$ cat src/rtl/regfile_pkg.sv
// Shared constants for the scoreboarded register file.
package regfile_pkg;

    localparam int unsigned DATA_W_DEF = 32;
    localparam int unsigned ADDR_W_DEF = 5;

    // Hard-wired zero register; reads as 0, ignores writes, never busy.
    localparam int unsigned REG_ZERO = 0;

endpackage

$ cat src/rtl/regfile_scoreboard.sv
// Busy-bit scoreboard: tracks registers with an outstanding load, accepts
// reserves, and flags writeback hazards with a sticky error.
module regfile_scoreboard
    import regfile_pkg::*;
#(
    parameter int unsigned ADDR_W = ADDR_W_DEF,
    parameter int unsigned BYPASS = 1
) (
    input  logic              clk,
    input  logic              reset_n,
    input  logic [ADDR_W-1:0] raddr1,
    input  logic [ADDR_W-1:0] raddr2,
    input  logic              we0,
    input  logic [ADDR_W-1:0] waddr0,
    input  logic              we1,
    input  logic [ADDR_W-1:0] waddr1,
    input  logic              rsv,
    input  logic [ADDR_W-1:0] rsv_addr,
    output logic              rbusy1,
    output logic              rbusy2,
    output logic              rsv_ok,
    output logic              err
);

    localparam int unsigned       DEPTH  = 1 << ADDR_W;
    localparam logic [ADDR_W-1:0] ZERO_A = ADDR_W'(REG_ZERO);

    logic [DEPTH-1:0] busy;
    logic [DEPTH-1:0] busy_nxt;
    logic             err_nxt;
    logic             wr0_en;
    logic             wr1_en;
    logic             set_en;
    logic             waw_hit;
    logic             stray_hit;

    assign wr0_en = we0 && (waddr0 != ZERO_A);
    assign wr1_en = we1 && (waddr1 != ZERO_A);

    // Reserve is accepted unless the target is busy and not being released now.
    always_comb begin
        rsv_ok = 1'b0;
        if (rsv) begin
            rsv_ok = (rsv_addr == ZERO_A) || !busy[rsv_addr] ||
                     (wr1_en && (waddr1 == rsv_addr));
        end
    end

    assign set_en = rsv_ok && (rsv_addr != ZERO_A);

    // Load writeback clears first so a same-cycle reserve leaves the bit set.
    always_comb begin
        busy_nxt = busy;
        if (wr1_en) begin
            busy_nxt[waddr1] = 1'b0;
        end
        if (set_en) begin
            busy_nxt[rsv_addr] = 1'b1;
        end
        busy_nxt[0] = 1'b0;
    end

    // WAW: ALU write into a pending load target; stray: load write with no reservation.
    always_comb begin
        waw_hit   = wr0_en && busy[waddr0];
        stray_hit = wr1_en && !busy[waddr1];
        err_nxt   = err || waw_hit || stray_hit;
    end

    // Busy read-out, hidden when the releasing write is forwarded this cycle.
    always_comb begin
        rbusy1 = busy[raddr1];
        rbusy2 = busy[raddr2];
        if (BYPASS != 0) begin
            if (wr1_en && (waddr1 == raddr1)) begin
                rbusy1 = 1'b0;
            end
            if (wr1_en && (waddr1 == raddr2)) begin
                rbusy2 = 1'b0;
            end
        end
    end

    // Scoreboard state.
    always_ff @(posedge clk or negedge reset_n) begin
        if (!reset_n) begin
            busy <= '0;
            err  <= 1'b0;
        end else begin
            busy <= busy_nxt;
            err  <= err_nxt;
        end
    end

endmodule

$ cat src/rtl/regfile_scb.sv
// Two-read, two-write register file with load-busy scoreboard and optional
// same-cycle write-to-read forwarding.
module regfile_scb
    import regfile_pkg::*;
#(
    parameter int unsigned DATA_W = DATA_W_DEF,
    parameter int unsigned ADDR_W = ADDR_W_DEF,
    parameter int unsigned BYPASS = 1
) (
    input  logic              clk,
    input  logic              reset_n,
    input  logic [ADDR_W-1:0] i_raddr1,
    input  logic [ADDR_W-1:0] i_raddr2,
    output logic [DATA_W-1:0] o_rdata1,
    output logic [DATA_W-1:0] o_rdata2,
    output logic              o_rbusy1,
    output logic              o_rbusy2,
    input  logic              i_we0,
    input  logic [ADDR_W-1:0] i_waddr0,
    input  logic [DATA_W-1:0] i_wdata0,
    input  logic              i_we1,
    input  logic [ADDR_W-1:0] i_waddr1,
    input  logic [DATA_W-1:0] i_wdata1,
    input  logic              i_rsv,
    input  logic [ADDR_W-1:0] i_rsv_addr,
    output logic              o_rsv_ok,
    output logic              o_err
);

    localparam int unsigned       DEPTH  = 1 << ADDR_W;
    localparam logic [ADDR_W-1:0] ZERO_A = ADDR_W'(REG_ZERO);

    logic [DATA_W-1:0] regs [DEPTH];
    logic              wr0_en;
    logic              wr1_en;

    assign wr0_en = i_we0 && (i_waddr0 != ZERO_A);
    assign wr1_en = i_we1 && (i_waddr1 != ZERO_A);

    // Storage; port 1 is written last so it wins an address collision.
    always_ff @(posedge clk or negedge reset_n) begin
        if (!reset_n) begin
            regs <= '{default: '0};
        end else begin
            if (wr0_en) begin
                regs[i_waddr0] <= i_wdata0;
            end
            if (wr1_en) begin
                regs[i_waddr1] <= i_wdata1;
            end
        end
    end

    // Read port 1 with optional forwarding (port 1 over port 0).
    always_comb begin
        o_rdata1 = regs[i_raddr1];
        if (BYPASS != 0) begin
            if (wr1_en && (i_waddr1 == i_raddr1)) begin
                o_rdata1 = i_wdata1;
            end else if (wr0_en && (i_waddr0 == i_raddr1)) begin
                o_rdata1 = i_wdata0;
            end
        end
        if (!reset_n || (i_raddr1 == ZERO_A)) begin
            o_rdata1 = '0;
        end
    end

    // Read port 2 with optional forwarding (port 1 over port 0).
    always_comb begin
        o_rdata2 = regs[i_raddr2];
        if (BYPASS != 0) begin
            if (wr1_en && (i_waddr1 == i_raddr2)) begin
                o_rdata2 = i_wdata1;
            end else if (wr0_en && (i_waddr0 == i_raddr2)) begin
                o_rdata2 = i_wdata0;
            end
        end
        if (!reset_n || (i_raddr2 == ZERO_A)) begin
            o_rdata2 = '0;
        end
    end

    regfile_scoreboard #(
        .ADDR_W (ADDR_W),
        .BYPASS (BYPASS)
    ) u_scoreboard (
        .clk      (clk),
        .reset_n  (reset_n),
        .raddr1   (i_raddr1),
        .raddr2   (i_raddr2),
        .we0      (i_we0),
        .waddr0   (i_waddr0),
        .we1      (i_we1),
        .waddr1   (i_waddr1),
        .rsv      (i_rsv),
        .rsv_addr (i_rsv_addr),
        .rbusy1   (o_rbusy1),
        .rbusy2   (o_rbusy2),
        .rsv_ok   (o_rsv_ok),
        .err      (o_err)
    );

endmodule

$ cat config.mk
export PLATFORM = asap7
export DESIGN_NAME = regfile_scb
export DESIGN_NICKNAME = d
export VERILOG_FILES = /design/src/rtl/regfile_pkg.sv /design/src/rtl/regfile_scoreboard.sv /design/src/rtl/regfile_scb.sv
export SDC_FILE = /design/constraint.sdc
export NUM_CORES = 2
export LEC_CHECK = 0
export BUFFER_PORTS_ARGS = -buffer_cell BUFx4_ASAP7_75t_R
export CAP_MARGIN = 20
export CORE_MARGIN = 2.5
export CORE_UTILIZATION = 30
export CORNER = BC
export CTS_CLUSTER_DIAMETER = 25
export DETAILED_ROUTE_END_ITERATION = 10
export GPL_ROUTABILITY_DRIVEN = 0
export HOLD_SLACK_MARGIN = 8.0
export PLACE_DENSITY = 0.54
export SKIP_LAST_GASP = 1
export SYNTH_ARGS = -nofsm -noshare
export SYNTH_HDL_FRONTEND = slang
export SYNTH_SLANG_ARGS = --single-unit
$ cat constraint.sdc
# times in ps, capacitances in fF
create_clock -name clk -period 300 [get_ports clk]
set_input_delay 15 -clock clk [delete_from_list [all_inputs] [get_ports clk]]
set_output_delay 15 -clock clk [all_outputs]
set_load 1 [all_outputs]
$ cat asap7_excerpts/config.mk
# From asap7/config.mk (excerpt)
# A value set with ?= is a default, which the design's own settings replace.
export DONT_USE_CELLS          = *x1p*_ASAP7* *xp*_ASAP7*
export DONT_USE_CELLS          += SDF* ICG*
export IO_PLACER_H             ?= M4
export IO_PLACER_V             ?= M5
export MIN_ROUTING_LAYER       ?= M2
export MIN_CLK_ROUTING_LAYER   ?= M4
export MAX_ROUTING_LAYER       ?= M7
$ cat asap7_excerpts/tech.lef
# From asap7/lef/asap7_tech_1x_201209.lef (excerpt)
LAYER M1
  TYPE ROUTING ;
  DIRECTION VERTICAL ;
  PITCH 0.036 ;
  WIDTH 0.018 ;
END M1
LAYER M2
  TYPE ROUTING ;
  DIRECTION HORIZONTAL ;
  WIDTH 0.018 ;
  PITCH 0.045 0.036 ;
END M2
LAYER M3
  TYPE ROUTING ;
  DIRECTION VERTICAL ;
  PITCH 0.036 ;
  WIDTH 0.018 ;
END M3
LAYER M4
  TYPE ROUTING ;
  DIRECTION HORIZONTAL ;
  PITCH 0.048 ;
  WIDTH 0.024 ;
END M4
LAYER M5
  TYPE ROUTING ;
  DIRECTION VERTICAL ;
  PITCH 0.048 ;
  WIDTH 0.024 ;
END M5
LAYER M6
  TYPE ROUTING ;
  DIRECTION HORIZONTAL ;
  PITCH 0.064 ;
  WIDTH 0.032 ;
END M6
LAYER M7
  TYPE ROUTING ;
  DIRECTION VERTICAL ;
  PITCH 0.064 ;
  WIDTH 0.032 ;
  TYPE ROUTING ;
  DIRECTION VERTICAL ;
END M7
# From asap7/lef/asap7sc7p5t_28_R_1x_220121a.lef (excerpt)
SITE asap7sc7p5t
  CLASS CORE ;
  SIZE 0.054 BY 0.270 ;
END asap7sc7p5t
$ cat asap7_excerpts/setRC.tcl
# From asap7/setRC.tcl (excerpt)
# Resistance in kohm and capacitance in fF, per um of wire. Final timing uses extracted values instead.
set_layer_rc -layer M2 -resistance 4.62311E-02 -capacitance 1.84542E-01
set_layer_rc -layer M3 -resistance 3.63251E-02 -capacitance 1.53955E-01
set_layer_rc -layer M4 -resistance 2.03083E-02 -capacitance 1.89434E-01
set_layer_rc -layer M5 -resistance 1.93005E-02 -capacitance 1.71593E-01
set_layer_rc -layer M6 -resistance 1.18619E-02 -capacitance 1.76146E-01
set_layer_rc -layer M7 -resistance 1.25311E-02 -capacitance 1.47030E-01
set_wire_rc -signal -resistance 3.23151E-02 -capacitance 1.73323E-01
set_wire_rc -clock -resistance 5.13971E-02 -capacitance 1.44549E-01
$ cat asap7_excerpts/cells.lib
/* Parts of the Liberty data used for synthesis and timing (excerpt, values as in the source). It
   holds, for a selection of cell families, the type with the most total area after synthesis. It
   also covers part of the worst setup path after layout. Some of that path's arcs have their delay
   table, in full. Where several tables fit an arc's edges, the slowest sets its delay; tables that
   set no delay on this path are left out. Further tables are examples, with their first few index
   points only. All files have the units and conditions of the first. Everything else is left out.
   */
/* asap7/lib/NLDM/asap7sc7p5t_AO_RVT_FF_nldm_211120.lib.gz */
library (asap7sc7p5t_AO_RVT_FF_nldm_211120) {
  delay_model : table_lookup;
  capacitive_load_unit (1,ff);
  leakage_power_unit : "1pW";
  time_unit : "1ps";
  voltage_unit : "1V";
  nom_temperature : 0;
  nom_voltage : 0.77;
  operating_conditions (PVT_0P77V_0C) {
    process : 1;
    temperature : 0;
    voltage : 0.77;
  }
  power_lut_template (power_template_7x7_x1) {
    variable_1 : input_transition_time;
    variable_2 : total_output_net_capacitance;
  }
  cell (AO221x1_ASAP7_75t_R) {
    area : 0.1458;
    leakage_power () {
      value : 77.6341;
    }
    pin (Y) {
      direction : output;
      function : "(A1 * A2) + (B1 * B2) + (C)";
      max_capacitance : 46.08;
      internal_power () {
        related_pin : "C";
        when : "(!A1 * !A2 * !B1 * !B2)";
        rise_power (power_template_7x7_x1) {
          index_1 ("5, 10");
          index_2 ("0.72, 1.44, 2.88");
          values ( \
            "0.123873, 0.128835, 0.134348", \
            "0.120239, 0.124969, 0.129307" \
          );
        }
      }
    }
    pin (A1) {
      direction : input;
      capacitance : 0.524398;
    }
    pin (A2) {
      direction : input;
      capacitance : 0.490212;
    }
    pin (B1) {
      direction : input;
      capacitance : 0.570435;
    }
    pin (B2) {
      direction : input;
      capacitance : 0.537586;
    }
    pin (C) {
      direction : input;
      capacitance : 0.534412;
    }
  }
}
/* asap7/lib/NLDM/asap7sc7p5t_INVBUF_RVT_FF_nldm_220122.lib.gz */
library (asap7sc7p5t_INVBUF_RVT_FF_nldm_211120) {
  lu_table_template (delay_template_7x7_x1) {
    variable_1 : input_net_transition;
    variable_2 : total_output_net_capacitance;
  }
  cell (BUFx6f_ASAP7_75t_R) {
    area : 0.1458;
    pin (Y) {
      direction : output;
      function : "A";
      max_capacitance : 184.32;
      timing () {
        related_pin : "A";
        timing_sense : positive_unate;
        timing_type : combinational;
        cell_fall (delay_template_7x7_x1) {
          index_1 ("5, 10, 20, 40, 80, 160, 320");
          index_2 ("2.88, 5.76, 11.52, 23.04, 46.08, 92.16, 184.32");
          values ( \
            "11.6621, 13.293, 16.0337, 20.8956, 30.1405, 48.369, 84.7359", \
            "13.3651, 14.9841, 17.745, 22.5971, 31.841, 50.0699, 86.4332", \
            "16.4406, 18.0847, 20.795, 25.6444, 34.9128, 53.1437, 89.5148", \
            "20.8547, 22.59, 25.426, 30.38, 39.6808, 57.9089, 94.2168", \
            "27.0463, 28.9333, 31.9833, 37.1106, 46.4456, 64.7215, 101.006", \
            "35.7222, 37.8226, 41.1084, 46.4533, 55.8543, 74.0139, 110.301", \
            "48.2373, 50.5824, 54.2681, 60.1279, 69.7688, 87.9994, 124.265" \
          );
        }
      }
    }
    pin (A) {
      direction : input;
      capacitance : 1.33316;
    }
  }
}
/* asap7/lib/NLDM/asap7sc7p5t_OA_RVT_FF_nldm_211120.lib.gz */
library (asap7sc7p5t_OA_RVT_FF_nldm_211120) {
  lu_table_template (delay_template_7x7_x1) {
    variable_1 : input_net_transition;
    variable_2 : total_output_net_capacitance;
  }
  cell (OA211x2_ASAP7_75t_R) {
    area : 0.11664;
    pin (Y) {
      direction : output;
      function : "(A1 * B * C) + (A2 * B * C)";
      max_capacitance : 92.16;
      timing () {
        related_pin : "C";
        timing_sense : positive_unate;
        timing_type : combinational;
        when : "(A1 * A2 * B)";
        cell_fall (delay_template_7x7_x1) {
          index_1 ("5, 10, 20, 40, 80, 160, 320");
          index_2 ("1.44, 2.88, 5.76, 11.52, 23.04, 46.08, 92.16");
          values ( \
            "27.1437, 30.0481, 34.6625, 42.3958, 56.3538, 83.3534, 137.074", \
            "28.6706, 31.5883, 36.2155, 43.9349, 57.895, 84.929, 138.605", \
            "31.9513, 34.8739, 39.486, 47.2416, 61.2327, 88.2592, 141.959", \
            "39.046, 41.9706, 46.5695, 54.2892, 68.2576, 95.2904, 148.977", \
            "51.105, 54.2167, 59.0118, 66.8086, 80.8461, 107.709, 161.442", \
            "68.6112, 72.0345, 77.2663, 85.5249, 99.8177, 126.838, 180.398", \
            "94.7547, 98.6063, 104.514, 113.382, 128.08, 155.176, 208.584" \
          );
        }
      }
    }
    pin (A1) {
      direction : input;
      capacitance : 0.541166;
    }
    pin (A2) {
      direction : input;
      capacitance : 0.570419;
    }
    pin (B) {
      direction : input;
      capacitance : 0.437017;
    }
    pin (C) {
      direction : input;
      capacitance : 0.447261;
    }
  }
  cell (OA21x2_ASAP7_75t_R) {
    area : 0.10206;
    leakage_power () {
      value : 118.393;
    }
    pin (Y) {
      direction : output;
      function : "(A1 * B) + (A2 * B)";
      max_capacitance : 92.16;
    }
    pin (A1) {
      direction : input;
      capacitance : 0.618357;
    }
    pin (A2) {
      direction : input;
      capacitance : 0.64849;
    }
    pin (B) {
      direction : input;
      capacitance : 0.636321;
    }
  }
}
/* asap7/lib/NLDM/asap7sc7p5t_SEQ_RVT_FF_nldm_220123.lib */
library (asap7sc7p5t_SEQ_RVT_FF_nldm_220123) {
  power_lut_template (passive_power_template_7x1) {
    variable_1 : input_transition_time;
  }
  cell (DFFASRHQNx1_ASAP7_75t_R) {
    area : 0.37908;
    leakage_power () {
      value : 190.671;
    }
    pin (QN) {
      direction : output;
      function : "IQN";
      max_capacitance : 46.08;
    }
    pin (CLK) {
      direction : input;
      capacitance : 0.503152;
      internal_power () {
        when : "(!D * !RESETN * !SETN * !QN)";
        rise_power (passive_power_template_7x1) {
          index_1 ("5, 10");
          values ( \
            "0.3345, 0.32966" \
          );
        }
      }
    }
    pin (D) {
      direction : input;
      capacitance : 0.623429;
    }
    pin (RESETN) {
      direction : input;
      capacitance : 0.802909;
    }
    pin (SETN) {
      direction : input;
      capacitance : 1.16446;
    }
    ff (IQN,IQNN) {
      clear : "!SETN";
      clocked_on : "CLK";
      next_state : "!D";
      preset : "!RESETN";
    }
  }
}
**After elaboration in Yosys (flattened, before gate mapping)**

Index checks and enable logic that the tools add are counted.

- Bits in registers: 1056
- Logic and storage cells: 127

- Order comparisons: 13
- Equal/unequal tests: 5
- Muxes and demuxes: 39
- Bitwise logic cells: 7
- Reduce and logical (&&, ||, !) cells: 29

Operators with widths:

| operator | number |
|---|---|
| 1024-bit bitwise mux | 2 |
| 1024-bit 2-to-1 mux | 2 |
| 32-bit 2-to-1 mux | 14 |
| 32-bit binary-select mux with 5-bit select | 2 |
| 32-bit demux with 5-bit select | 2 |
| 32-bit AND | 1 |
| 32-bit NOT | 1 |
| 32-bit OR | 1 |
| 5-bit by 6-bit less-than comparator with 1-bit output, second input constant | 5 |
| 1-bit binary-select mux with 5-bit select | 5 |
| 5-bit equality test | 5 |
| 6-bit greater-or-equal comparator, second input constant | 4 |
| 5-bit NOT with 6-bit output | 4 |
| 5-bit zero test | 3 |
| 5-bit nonzero test | 3 |
| 1-bit logical AND | 14 |
| 6-bit by 1-bit less-than comparator with 1-bit output, second input constant | 2 |
| 1-bit demux with 5-bit select | 2 |
| 5-bit by 1-bit greater-or-equal comparator with 1-bit output, second input constant | 2 |
| 1-bit 2-to-1 mux | 10 |
| 1-bit logical OR | 6 |
| 1-bit zero test | 3 |

**Longest topological paths before layout**

- Word-level depth: 9
- Gate-level depth with buffers: 11
- Depth with buffers taken out: 7

**By module**

From an unflattened synthesis, not the netlist that was laid out.

- Cells, all modules: 9101
- Area, all modules: 1187.381 um2

By module, submodules not included:

| module | times used | cells each | area an instance (um2) | seq. area each (um2) |
|---|---|---|---|---|
| regfile_scb | 1 | 8615 | 1132.881 | 376.047 |
| regfile_scoreboard | 1 | 486 | 54.500 | 12.131 |

**Least setup slack after synthesis**

No wires, ideal clock.

- Kind: register -> register
- From: register u_scoreboard.busy[7]
- To: register u_scoreboard.busy[20]
- Arrival time: 200.9 ps
- Data required time: 285.0 ps
- Slack: 84.1 ps
- Stages on the path, launching flop included: 10
- Clock period less this slack: 215.9 ps
- Cells stage by stage: DFFASRHQNx1 BUFx2 NAND2x1 OA211x2 OA21x2 AO21x1 AO221x1 OAI22x1 BUFx2 AO32x1

- Cells in the longest elaborated chain, start to end: 8

RTL lines:

| item | RTL line | source |
|---|---|---|
| from (decl) | regfile_scoreboard.sv:28 | `logic [DEPTH-1:0] busy;` |
| from (signal assigned) | regfile_scoreboard.sv:90 | `busy <= busy_nxt;` |
| 1-bit binary-select mux with 5-bit select | regfile_scoreboard.sv:44 | `rsv_ok = (rsv_addr == ZERO_A) \|\| !busy[rsv_addr] \|\|` |
| 1-bit 2-to-1 mux (not written as such) | regfile_scoreboard.sv:44 |  |
| 1-bit zero test | regfile_scoreboard.sv:44 |  |
| 1-bit logical OR (2 in a row) | regfile_scoreboard.sv:44 |  |
| 1-bit 2-to-1 mux | regfile_scoreboard.sv:43 | `if (rsv) begin` |
| 1-bit logical AND | regfile_scoreboard.sv:49 | `assign set_en = rsv_ok && (rsv_addr != ZERO_A);` |
| 32-bit 2-to-1 mux | regfile_scoreboard.sv:57 | `if (set_en) begin` |
| via u_scoreboard.busy_nxt[20] | regfile_scoreboard.sv:29 | `logic [DEPTH-1:0] busy_nxt;` |

The timed path passes the listed nets, and every way through them passes these cells. The select of a mux whose other input is x is not followed.

**Worst setup path after layout**

- From: register regs[223] in the netlist's numbering
- To: output port o_rdata1[31]

- Cells in the longest elaborated chain, start to end: 6

RTL lines:

| item | RTL line | source |
|---|---|---|
| from (decl) | regfile_scb.sv:33 | `logic [DATA_W-1:0] regs [DEPTH];` |
| from (signal, indexed assignment) | regfile_scb.sv:46 | `regs[i_waddr0] <= i_wdata0;` |
| from (signal, indexed assignment) | regfile_scb.sv:49 | `regs[i_waddr1] <= i_wdata1;` |
| 32-bit binary-select mux with 5-bit select | regfile_scb.sv:56 | `o_rdata1 = regs[i_raddr1];` |
| 32-bit 2-to-1 mux (not written as such) (2 in a row) | regfile_scb.sv:56 |  |
| 32-bit 2-to-1 mux | regfile_scb.sv:60 | `end else if (wr0_en && (i_waddr0 == i_raddr1)) begin` |
| 32-bit 2-to-1 mux | regfile_scb.sv:58 | `if (wr1_en && (i_waddr1 == i_raddr1)) begin` |
| 32-bit 2-to-1 mux | regfile_scb.sv:64 | `if (!reset_n \|\| (i_raddr1 == ZERO_A)) begin` |
| to (decl) | regfile_scb.sv:14 | `output logic [DATA_W-1:0] o_rdata1,` |

No other way between the ends. The select of a mux whose other input is x is not followed.

**The excerpt's cells in the synthesized netlist**

Cells by type:

| library cell | number | total area (um2) |
|---|---|---|
| DFFASRHQNx1 | 1024 | 388.178 |
| AO221x1 | 933 | 136.031 |
| OA21x2 | 1068 | 109.000 |
| OA211x2 | 740 | 86.314 |
| BUFx6f | 20 | 2.916 |
| other types (34) | 5165 | 439.412 |
| all cells | 8950 | 1161.851 |

**Cell delays on the worst setup path of the routed design**

Extracted parasitics: loads include the wires, and delays are computed at the effective capacitance, not at the whole load.

- Kind: register -> output
- Clock arrival at the launching flip-flop: 96.4 ps

Arc by arc:

| library cell | arc | edge in and out | wire delay to the input (ps) | input slew (ps) | load capacitance (fF) | arc delay (ps) |
|---|---|---|---|---|---|---|
| DFFASRHQNx1 | CLK->QN | rise->rise | 0.0 | 17.1 | 2.62 | 48.6 |
| NAND2x1 | A->Y | rise->fall | 0.4 | 26.1 | 0.62 | 7.7 |
| OA211x2 | B->Y | fall->fall | 0.1 | 8.1 | 0.74 | 25.1 |
| OR3x1 | C->Y | fall->fall | 0.1 | 9.3 | 1.67 | 23.6 |
| AND3x1 | C->Y | fall->fall | 0.4 | 13.6 | 1.52 | 16.2 |
| OR4x2 | B->Y | fall->fall | 0.3 | 10.2 | 5.63 | 38.3 |
| OA211x2 | C->Y | fall->fall | 2.3 | 25.4 | 1.81 | 34.5 |
| OA21x2 | A1->Y | fall->fall | 0.3 | 12.3 | 3.11 | 21.2 |
| BUFx6f | A->Y | fall->fall | 0.6 | 12.8 | 2.04 | 13.7 |

- Arrival time: 330.1 ps
- Data required time: 285.0 ps
- Slack: -45.1 ps

==> reports/summary.md <==
The run finished, with violations left. The final reports fail on negative setup slack. For the wire length reported by the detailed router, the log shows 55.7 mm. The number of endpoints with negative hold slack in the final report is 0, and the number of routed nets with antenna violations is 0.

The die span in x was 67.2 µm; the mean instance size in the synthesized netlist was 0.130 µm². After layout, the minimum clock period comes to 345 ps. Timing would allow up to 2900 MHz. The cell count after synthesis was 8950. Once the floorplan was initialized, standard cells occupied 30.2% of the core.

For the number of slew-limit violations in the final report, the log shows 0. The accumulated negative setup slack was -1513 ps. After global routing the overflow that remains totals 0. Clock-pin slew was measured on the worst setup and hold paths at 17 ps. For the headroom to the max-slew limit, the log shows 19.9%. The final count of negative-setup-slack endpoints is 67, and the post-route clock period utilization is 115%.

Input and output buffers added on the ports amount to 161. The tool flagged a number of max-cap violations equal to 0. For the setup clock skew after layout, the log shows 5.42 ps. TritonCTS built the clock tree. The layout overhead on the synthesized area is 14.7%. The number of antenna diodes in the final layout is 0. The vertical die dimension works out to 67.2 µm. The area of the mapped netlist was 0.00116 mm².

The slew of the pin with the lowest slew margin works out to 256 ps. The detail-routed net length per standard cell was 4.96 µm; the share of layout cells above drive strength 1 was 39.4%. For the worst setup path, the data required time is 285 ps. The run gives 0.00124 mm² as the cell area after placement. Entering global routing, the biggest net connects 98 pins.

In the routed layout, each cell is associated on average with a via count of 10.2. The logs give 14.0% for the overall fraction of global-route tracks in use and 11.5 mm for the wire length on M4. The logs give -45.1 ps for the minimum setup slack in the final design and 24.8 mm for the routed wire length on M3. In this run the standard cell core region covers 0.00384 mm².

The floorplan step defined a die boundary enclosing 0.00452 mm². Power spread over the standard cell area amounts to 17600 mW/mm². The first global-routing pass estimated 72.6 mm of wire.

After detailed routing, the number of remaining DRC violations is 0. Setup repair after global routing could not meet its margin everywhere. The worst setup path is of the register to output pin kind. For the clock insertion delay at the later pin of the skew report, the log shows 94 ps. The maximum fanout along the worst path was 2; the overall power was 23.4 mW. At the end of the flow, the number of nets in the layout was 10579.

Summing all flip-flop and latch instances after layout gives 388 µm². The detailed router finished its first iteration with 4850 violations. Counting the fill cells in the layout gives 18009. Sequential cells were found to cover 33.4% of the synthesized design area. For the largest buffer count on any clock path, the log shows 3. The logs give 61 for the number of clock buffers inserted by TritonCTS and 2 for the number of levels the H-tree was split into.

Kind of path behind the tightest hold check: input port to register. For this design the top-level I/O count stands at 162. The synthesized netlist contains 39 unique library cells. The clock tree root buffer cell is BUFx16f.

The tools report the detailed-route via count as 114138. The area of the multi-input gates was 667 µm²; the number of global-route vias before repair was 90838. Counting flops and latches in the post-synthesis netlist gives 1024. Sink count of the clock tree: 1024. The finished layout holds 11225 standard cells, fillers aside. For this block, wires on M2 add up to 16.4 mm.

STA classifies the critical path startpoint as a register. The post-place setup slack is -14.5 ps. For this design the static power due to leakage is 727 nW.

The logs give 29.2 ps for the final-layout worst hold slack and 0.00133 mm² for the post-route cell area. Yosys warning count: 1. The tools report the data arrival time of the worst path as 330 ps. Across the VDD grid, the largest voltage drop is 9.96 mV.

The tools report the element type at the critical path end as an output pin. Before antenna repair, the detailed router went through 8 iterations. The number of placed instances, taps included, is 10402. The initialized floorplan defines 229 standard-cell rows. The tools report the core utilization of the finished layout as 34.7%. Once detailed placement completed, the half-perimeter wirelength came to 36.4 mm.
path summary, 6_finish.rpt:
kind                                                start                        endpoint  slack (ps)  cells after the start
setup / recovery                      regs[223]$_DFF_PN0_                    o_rdata1[31]         -45                      8
hold / removal                                i_wdata1[4]             regs[388]$_DFF_PN0_          29                      5
setup reg to reg           u_scoreboard.busy[7]$_DFF_PN0_  u_scoreboard.busy[9]$_DFF_PN0_          25                     11
hold reg to reg                       regs[958]$_DFF_PN0_             regs[958]$_DFF_PN0_          54                      2
max in group asynchronous                         reset_n             regs[158]$_DFF_PN0_         111                      9
min in group asynchronous                         reset_n             regs[518]$_DFF_PN0_          35                      8
registers in the layout, indices dropped and copies added, names as in the netlist:
| name | flops |
|---|---|
| regs | 992 |
| u_scoreboard.busy | 31 |
| u_scoreboard.err | 1 |
area by class of cell:
type / count / share of cell area (%)
repair buffers: 1609 / 11.8
flip-flops and latches: 1024 / 29.1
clock inverters: 28 / 0.261
clock buffers: 86 / 2.33
inverters: 450 / 1.50
well taps: 689 / 1.51
tie cells: 1024 / 3.36
multi-input cells: 6315 / 50.1
cells by family after synthesis:
| logic type | count (synthesis) | share of synthesized area, % |
|---|---|---|
| DFF | 1024 | 33.4 |
| and+or+nand+nor | 2531 | 19.2 |
| xor gates and xnor gates | 25 | 0.345 |
| other | 1 | 0.00376 |
| buffers and inverters | 1611 | 9.30 |
| AOI/OAI and AO/OA | 3758 | 37.8 |
placed cells by master (no fill, tap or decap), drive strengths merged:
cell	instances
AO221	933
XNOR2	20
XOR2	5
AOI21	4
DFFASRHQN	1024
NOR2	978
OR3	210
AOI22	123
AOI221	5
OAI21	80
CKINVDC	4
NAND2	646
AO222	41
AO21	636
BUF	1695
INV	474
OR2	21
NAND3	1
OR4	29
AND5	3
AND4	7
AND2	473
OA21	1068
AO32	44
AO22	83
OR5	2
OAI22	1
OA211	740
AND3	162
TIEHI	1024
worst max-delay path, cell delays in order (launching register included):
cell and delay [ps]:
DFFASRHQNx1 49, NAND2x1 8, OA211x2 25, OR3x1 24, AND3x1 16, OR4x2 38
OA211x2 35, OA21x2 21, BUFx6f 14
report_power, final:
group | internal [mW] | switching (mW) | total [mW] | leakage, nW
Sequential | 6.76 | 1.49 | 8.26 | 124
Clock | 3.17 | 2.21 | 5.38 | 33.8
Combinational | 5.74 | 4.06 | 9.80 | 570
Total | 15.7 | 7.75 | 23.4 | 727
cell usage after synthesis:
library cell  count  area, µm²
OR3x1           210       18.4
XNOR2x2          20       3.21
OR4x2             1      0.117
OA211x2         740       86.3
INVx1           444       19.4
AO22x1           83       10.9
AO222x2          41       7.17
AND4x1            7      0.714
OR5x1             2      0.233
AND2x2          470       41.1
AND5x1            3      0.350
AND3x4            2      0.408
AO32x1           44       5.13
XOR2x2            5      0.802
OAI22x1           1      0.146
AO221x1         933        136
OA21x2         1068        109
AOI22x1         123       17.9
BUFx4f            7      0.816
OR2x2            21       1.84
BUFx5             1      0.117
NAND2x1         646       56.5
AOI21x1           4      0.467
NOR2x1          978       85.6
AO21x1          636       55.6
AOI221x1          5       1.02
NAND3x1           1      0.160
AND2x4            2      0.292
BUFx2          1023       74.6
AND3x1          160       14.0
BUFx12f           1      0.262
BUFx6f           20       2.92
DFFASRHQNx1    1024        388
BUFx3           109       9.54
INVx3             2      0.146
OR4x1            28       2.86
INVx2             4      0.233
OAI21x1          80       9.33
TIEHIx1           1     0.0437
routing by layer:
metal	global-route usage, %	part of all wire (%)
M7	0.401	0.34
M3	26.4	44
M5	3.91	4.7
M6	0.328	0.36
M2	29.7	29
M4	8.15	21
what timing repair did:
item                                     CTS  global route
resized for setup                        138            21
gates cloned                               0             1
pin swaps                                379           193
hold buffers                             476             0
setup buffers                            176            56
endpoints found under the hold margin   1928             0
endpoints found under the setup margin    67            67
No activity file was read; power rests on OpenSTA's default activity.
